===== config.mk =====
export PLATFORM = ihp-sg13g2
export DESIGN_NAME = pc_sequencer
export DESIGN_NICKNAME = d
export VERILOG_FILES = /design/src/rtl/pc_sequencer.sv
export SDC_FILE = /design/constraint.sdc
export NUM_CORES = 1
export LEC_CHECK = 0
export ABC_AREA = 1
export ABC_CLOCK_PERIOD_IN_PS = 2100
export BUFFER_PORTS_ARGS = -buffer_cell sg13g2_buf_1
export CORE_MARGIN = 22
export CORE_UTILIZATION = 50
export CTS_CLUSTER_DIAMETER = 60
export DETAILED_ROUTE_END_ITERATION = 10
export PLACE_DENSITY_LB_ADDON = 0.25
export SETUP_SLACK_MARGIN = 0.15
export SLEW_MARGIN = 0
export SYNTH_ARGS = -nofsm -noshare
export SYNTH_HDL_FRONTEND = slang
export SYNTH_SLANG_ARGS = --single-unit

===== constraint.sdc =====
create_clock -name clk -period 2.1 [get_ports clk]
set_input_delay 0.21 -clock clk [delete_from_list [all_inputs] [get_ports clk]]
set_output_delay 0.21 -clock clk [all_outputs]
set_load 0.03 [all_outputs]

===== src/rtl/pc_sequencer.sv =====
// Control sequencer for program_counter: one-hot PC select lines, link stack, halt/fault hold.
// Outputs are combinational from state and decoder strobes; stack and state update on clk.
module pc_sequencer #(
  parameter int STACK_DEPTH = 4,
  parameter int PC_W        = 10
) (
  input  logic            clk,
  input  logic            start,
  input  logic            dec_halt,
  input  logic            dec_call,
  input  logic            dec_ret,
  input  logic            dec_bz,
  input  logic            dec_bnz,
  input  logic            dec_jz,
  input  logic            dec_jnz,
  input  logic            dec_lj,
  input  logic [1:0]      dec_lj_sel,
  input  logic            zero,
  input  logic [PC_W-1:0] rp,
  input  logic [PC_W-1:0] npc,
  output logic            branch,
  output logic            bizr,
  output logic            bnzr,
  output logic            jizr,
  output logic            jnzr,
  output logic            jump2sub,
  output logic            retFsub,
  output logic            lj0,
  output logic            lj1,
  output logic            lj2,
  output logic            lj3,
  output logic [PC_W-1:0] rl,
  output logic            done,
  output logic            fault,
  output logic [3:0]      depth
);

  localparam int         IW   = (STACK_DEPTH > 1) ? $clog2(STACK_DEPTH) : 1;
  localparam logic [3:0] DMAX = 4'(STACK_DEPTH);

  typedef enum logic [1:0] {S_RST, S_RUN, S_HALT, S_FAULT} state_t;

  state_t          r_state;
  state_t          w_state_nxt;
  logic [PC_W-1:0] r_stack [STACK_DEPTH];
  logic [3:0]      r_depth;
  logic            w_push;
  logic            w_pop;
  logic [IW-1:0]   w_wr_idx;
  logic [IW-1:0]   w_rd_idx;

  assign w_wr_idx = IW'(r_depth);
  assign w_rd_idx = IW'(r_depth - 4'd1);
  assign depth    = start ? 4'd0 : r_depth;

  always_comb begin
    w_state_nxt = r_state;
    w_push      = 1'b0;
    w_pop       = 1'b0;
    branch      = 1'b0;
    bizr        = 1'b0;
    bnzr        = 1'b0;
    jizr        = 1'b0;
    jnzr        = 1'b0;
    jump2sub    = 1'b0;
    retFsub     = 1'b0;
    lj0         = 1'b0;
    lj1         = 1'b0;
    lj2         = 1'b0;
    lj3         = 1'b0;
    rl          = '0;
    done        = 1'b0;
    fault       = 1'b0;
    if (start) begin
      w_state_nxt = S_RST;
    end else begin
      unique case (r_state)
        S_RST: w_state_nxt = S_RUN;
        S_RUN: begin
          // Halt/fault detection cycles drive no select, so the PC steps to npc once.
          if (dec_halt) begin
            w_state_nxt = S_HALT;
          end else if (dec_ret) begin
            if (r_depth == 4'd0) begin
              w_state_nxt = S_FAULT;
            end else begin
              retFsub = 1'b1;
              rl      = r_stack[w_rd_idx];
              w_pop   = 1'b1;
            end
          end else if (dec_call) begin
            if (r_depth == DMAX) begin
              w_state_nxt = S_FAULT;
            end else begin
              jump2sub = 1'b1;
              w_push   = 1'b1;
            end
          end else if (dec_jz | dec_jnz | dec_bz | dec_bnz) begin
            // The first strobe in jz, jnz, bz, bnz order decides; a not-taken winner yields npc.
            if (dec_jz) begin
              jizr = zero;
            end else if (dec_jnz) begin
              jnzr = !zero;
            end else if (dec_bz) begin
              bizr = zero;
            end else begin
              bnzr = !zero;
            end
            branch = jizr | jnzr | bizr | bnzr;
          end else if (dec_lj) begin
            lj0 = (dec_lj_sel == 2'd0);
            lj1 = (dec_lj_sel == 2'd1);
            lj2 = (dec_lj_sel == 2'd2);
            lj3 = (dec_lj_sel == 2'd3);
          end
        end
        S_HALT: begin
          retFsub = 1'b1;
          rl      = rp;
          done    = 1'b1;
        end
        S_FAULT: begin
          retFsub = 1'b1;
          rl      = rp;
          fault   = 1'b1;
        end
        default: w_state_nxt = S_RST;
      endcase
    end
  end

  always_ff @(posedge clk) begin
    if (start) begin
      r_state <= S_RST;
      r_depth <= 4'd0;
      for (int i = 0; i < STACK_DEPTH; i++) begin
        r_stack[i] <= '0;
      end
    end else begin
      r_state <= w_state_nxt;
      if (w_push) begin
        r_stack[w_wr_idx] <= npc;
        r_depth           <= r_depth + 4'd1;
      end else if (w_pop) begin
        r_depth <= r_depth - 4'd1;
      end
    end
  end

endmodule

==> reports/results.ini, run 1 <==
[clock_tree]
clock_path_buffers=2
cts-root-buf=buf_4
htree_levels=3
cts.sinks=46
postCtsSetupRepairBufs=0
clk_pin_slew_worst_paths_ns=0.05
clk_latency_ns=0.23
cts_tree=built
cts_buffers=9

[worst_setup_path]
r2r.worst_path.cells=8
end_kind=output pin
start_kind=flop
worstReg2RegStart=r_depth[0]
cp.required_ns=1.89
crit_type=reg -> out
rrSetupSlack_ns=0.56
arrival_ns=1.58
regToRegEndpoint=r_stack[0][8]
critical_path.max_fanout=8

[timing]
setup_viol=0
drv_slew=0
relSlewSlack_pct=88.1
min_period_ns=1.79
clock.fmax_ghz=0.559
worst_slew_pin_slew_ns=0.297
rsz0062_at_grt=no
drv_fanout=0
finalClockSkew_ns=0.00799
fin_crit_sh_pct=85.2
finalHoldViolations=0
fin_setup_tns_ns=0

[drt]
first_pass_iters=4
drc=0
wl_metal2_mm=5.47
finalWirelength_mm=10.5
num_vias=2583
detail_route.wl_per_cell_um=21.4
wl_metal4_um=228
dr_wl_metal3_mm=4.76
vias_per_cell=5.29
antenna_left=0
drtIter0Drc=101

[floorplan]
die-area_um2=20200
placementRows=25
fp.dieW_um=142
die_y_um=142
start_util_pct=52.1
num_io_pins=60
tap_cells=0
fp.coreArea_um2=9250

[power]
p_leak_uw=0.233
ir_worst_vdd_uv=2430
power_density_nw_per_um2=303

[finish]
utilization_pct=62.0
regArea_um2=2250
nets=521
drive_gt1_share_pct=5.12
fill_cells=547
antenna_cells=0
area_growth_pct=19.0
multi_input_area_um2=2080

[global_routing]
grt_pass1_wl_mm=16.3
grt_max_degree=9
grt.overflow.total=0
grt_usage_pct=7.26
grt_pass1_vias=2628
antenna_found_initial=0

[logic_synthesis]
syn_area_per_cell_um2=13.2
synth-main-ff-cell=dfrbpq_1
yosysMostFrequentCell=nand2_1
synthTopCellsByArea=dfrbpq_1 (47%), o21ai_1 (13%), nand2_1 (11%)
ys_types=28
syn_inst=364
syn_area_um2=4820
ys_seq_area_share_pct=46.7
netlist.area_leader.share_pct=46.7
synthTopCellsByCount=nand2_1 (72), o21ai_1 (69), inv_1 (58)
yosysWarnings=1
synth_top_area_cell=dfrbpq_1
synth_seq_cells=46

[place]
gp_congestion=0.547
hpwl_mm=8.35
port_buffers=59

[flow_run]
maxCapViolations=0

[worst_hold_path]
hold_path_depth=3
hp-class=in -> reg
min_to=r_stack[0][1]
hold_start=npc[1]

[run_status]
status=complete, no violations

through the flow:
stage	hold WS [ns]	std cells	instance area (µm²)	power, µW	worst slack (ns)
2_1_floorplan	0.266	409	5150	1340	0.810
5_1_grt	0.142	488	5740	1800	0.170
4_1_cts	0.149	488	5740	1750	0.286
3_5_place_dp	0.282	477	5590	1390	0.480
3_3_place_gp	0.279	477	5590	1390	0.528
6_report	0.158	488	5740	1740	0.310
layout by cell type (no fill, tap or decap), types with 9 or more instances in the layout:
cell      count
tiehi        46
buf_1        81
o21ai_1      69
nand3_1      14
inv_1        60
buf_4         9
a21oi_1      11
nand2_1      71
nand2b_1     11
dfrbpq_1     46
nor2_1       30
repair_timing:
| action | CTS | global route |
|---|---|---|
| endpoints found under the setup margin | 0 | 2 |
| hold buffers | 0 | 0 |
| gates resized for setup | 0 | 1 |
metal layers:
| metal | vias to the layer above | share of wire, % | global-route usage (%) |
|---|---|---|---|
| Metal3 | 55 | 46 | 11.5 |
| Metal1 | 1389 | - | - |
| Metal5 | - | 0 | 0 |
| Metal2 | 1139 | 52 | 18.4 |
| Metal4 | 0 | 2.2 | 0.0938 |
worst max-delay path, stage by stage (launching register included):
cell and delay, ns:
dfrbpq_1 0.19, buf_1 0.16, nor2_2 0.16, nand3_1 0.14, nand3_1 0.08, buf_1 0.20
inv_2 0.15, nand2_1 0.08, o21ai_1 0.05, buf_1 0.14
cells by family after synthesis:
logic type | share of synthesized area [%]
other | 0.150
AO/OA/AOI/OAI | 16.1
buffers and inverters | 10.1
flip-flops | 46.7
AND/OR/NAND/NOR | 26.2
multiplexers | 0.752
final cells by class:
type                    count  area share, %
clock buffers               9           2.28
clock inverters             2          0.190
inverters                  62           6.01
multi-input cells         242           36.2
flip-flops and latches     46           39.3
tie cells                  46           5.82
repair buffers             81           10.2
worst max-delay path by stage:
| stage | startpoint | end | slack (ns) | cells past startpoint |
|---|---|---|---|---|
| after floorplan | r_state[1] | lj0 | 0.81 | 9 |
| after global placement | start | r_stack[0][7] | 0.53 | 8 |
| after detailed placement | start | r_stack[0][4] | 0.48 | 8 |
| after CTS | r_depth[1] | rl[1] | 0.29 | 8 |
| after global routing | r_depth[0] | rl[7] | 0.17 | 9 |
| final | r_depth[0] | rl[1] | 0.31 | 9 |
sequential cells by signal, summed over array words and instances, names as in the netlist:
| signal | count |
|---|---|
| r_depth | 4 |
| r_state | 2 |
| r_stack | 40 |
power breakdown:
part           switching [µW]  internal (µW)
combinational             113           49.4
clock                     198            161
sequential               13.7           1200
Power figures use the tool's default switching activity.
==> run 2: changes to the inputs <==
--- a/config.mk
+++ b/config.mk
@@ -8,7 +8,7 @@
 export ABC_AREA = 1
 export ABC_CLOCK_PERIOD_IN_PS = 2100
 export BUFFER_PORTS_ARGS = -buffer_cell sg13g2_buf_1
-export CORE_MARGIN = 22
+export CORE_ASPECT_RATIO = 0.75
 export CORE_UTILIZATION = 50
 export CTS_CLUSTER_DIAMETER = 60
 export DETAILED_ROUTE_END_ITERATION = 10
==> reports/results.ini, run 2 (synthesized netlist as in run 1, its figures left out) <==
[run_status]
status=complete, no violations

[floorplan]
placementRows=22  ; -12%
die-area_um2=17800  ; -12%
start_util_pct=51.4  ; -0.71 points
fp.coreArea_um2=9380  ; +1.4%
tap_cells=0  ; unchanged
fp.dieW_um=148  ; +4.4%
num_io_pins=60  ; unchanged
die_y_um=120  ; -16%

[finish]
antenna_cells=0  ; unchanged
nets=524  ; +0.58%
largestRegisters=r_stack (40), r_depth (4), r_state (2)
drive_gt1_share_pct=4.89  ; -0.23 points
final_common_cell=buf_1
largest_reg_flops=40  ; unchanged
regMostFlops=r_stack
postLayoutCellArea_um2=5760  ; +0.32%
final_cell_mix=buf_1 (84), nand2_1 (72), o21ai_1 (69)
area_growth_pct=19.4
fill_cells=528  ; -3.5%

[drt]
antenna_left=0  ; unchanged
vias_per_cell=5.33  ; +0.66%
wl_metal2_mm=5.38  ; -1.6%
first_pass_iters=4  ; unchanged
finalWirelength_mm=10.5  ; about the same
num_vias=2616  ; +1.3%
drc=0  ; unchanged
wl_metal4_um=329  ; +44%
detail_route.wl_per_cell_um=21.3  ; -0.59%
dr_wl_metal3_mm=4.73  ; -0.67%
drtIter0Drc=146  ; +45%

[worst_setup_path]
path_delay_family=buffers and inverters
critical_path.max_fanout=8  ; unchanged
start_kind=flop
arrival_ns=1.54  ; -0.04 ns
timing.critical_path.mode_cell=o21ai_1
critPathMaxStageDelay_ns=0.28  ; +0.08 ns
path_cells=nand2_1 > inv_1 > buf_1 > nand2_1 > o21ai_1 > o21ai_1 > o21ai_1 > buf_1
cp_num_buf_inv=3  ; -1
crit_type=reg -> out
cp.required_ns=1.89  ; about the same
end_kind=output pin
slowest_stage=dfrbpq_1

[timing]
drv_fanout=0  ; unchanged
fin_setup_tns_ns=0  ; unchanged
worst_slew_pin_slew_ns=0.247  ; -0.0505 ns
min_period_ns=1.75  ; -0.0413 ns
finalClockSkew_ns=0.00891  ; +0.000915 ns
finalHoldViolations=0  ; unchanged
drv_slew=0  ; unchanged
whs_ns=0.162  ; +0.00377 ns
relSlewSlack_pct=90.2  ; +2.0 points
rsz0062_at_grt=no
fin_crit_sh_pct=83.3  ; -2.0 points
clock.fmax_ghz=0.572  ; +2.4%
setup_viol=0  ; unchanged

[global_routing]
grt_pass1_vias=2710  ; +3.1%
grt.overflow.total=0  ; unchanged
grt_max_degree=9  ; unchanged
grt_pass1_wl_mm=16.8  ; +2.9%
grt_usage_pct=8.34  ; +1.1 points
antenna_found_initial=0  ; unchanged

[power]
ir_worst_vdd_uv=5330  ; +120%
p_leak_uw=0.245  ; +5.4%
finalPower_uw=1740  ; +0.11%
power_density_nw_per_um2=302  ; -0.21%

[place]
port_buffers=59  ; unchanged
placed_cell_area_um2=5590  ; unchanged
hpwl_mm=8.25  ; -1.3%
gp_congestion=0.459  ; -16%

[clock_tree]
cts-root-buf=buf_4
cts.sinks=46  ; unchanged
clk_pin_slew_worst_paths_ns=0.05  ; about the same
clock_path_buffers=2  ; unchanged
cts_buffers=9  ; unchanged
cts_tree=built
htree_levels=3  ; unchanged
clk_latency_ns=0.24  ; about the same

[worst_hold_path]
hp-class=in -> reg

[flow_run]
maxCapViolations=0  ; unchanged

[run 2: changes by cell type in the layout (fill, tap and decap cells not counted)]
cell,previous run,this run
buf_1,81,84
nand2_1,71,72
nand2_2,4,3
[run 2: worst reg2reg max path: stages (launching register included)]
cell	delay, ns
dfrbpq_1	0.28
buf_1	0.23
inv_1	0.13
nor2_1	0.12
nand2_1	0.08
nor2_1	0.13
inv_2	0.08
buf_1	0.18
o21ai_1	0.13
[run 2: path summary, 6_finish.rpt]
path,from,slack [ns],cells after the start,to
worst min-delay path,npc[8],0.16,3,r_stack[0][8]
worst max-delay path,r_depth[1],0.35,8,rl[7]
worst min register to register,r_stack[3][5],0.29,2,r_stack[3][5]
worst max register to register,r_depth[1],0.60,8,r_stack[2][8]
[run 2: where the power goes]
part	internal [µW]	total, µW	switching (µW)
logic	49.6	166	116
registers	1200	1220	11.7
clock network	161	360	199
[run 2: cell type report]
| cell class | instances | area (µm²) | area share [%] |
|---|---|---|---|
| clock buffers | 9 | 131 | 2.27 |
| clock inverters | 2 | 10.9 | 0.189 |
| inverters | 62 | 345 | 5.99 |
| multi-input cells | 242 | 2070 | 36.0 |
| flip-flops and latches | 46 | 2250 | 39.1 |
| tie cells | 46 | 334 | 5.80 |
| repair buffers | 84 | 610 | 10.6 |
[run 2: through the flow]
stage / setup WS (ns) / util [%] / cells
global placement: 0.561 / 59.6 / 477
CTS: 0.231 / 61.1 / 488
global route: 0.174 / 61.4 / 491
finish: 0.351 / 61.4 / 491
floorplan: 0.810 / - / 409
detailed placement: 0.506 / 59.6 / 477
[run 2: per-layer routing]
layer / global-route usage [%] / part of all wire, % / up-vias
Metal3: 14.3 / 45 / 54
Metal2: 19.5 / 51 / 1166
Metal5: 0 / 0.16 / -
Metal1: - / - / 1394
Metal4: 0.186 / 3.1 / 2
[run 2: what timing repair did]
item,4_1_cts,5_1_grt
hold endpoints to repair,0,0
resized for setup,0,0
setup buffers,0,3
hold buffers,0,0
endpoints found under the setup margin,0,7
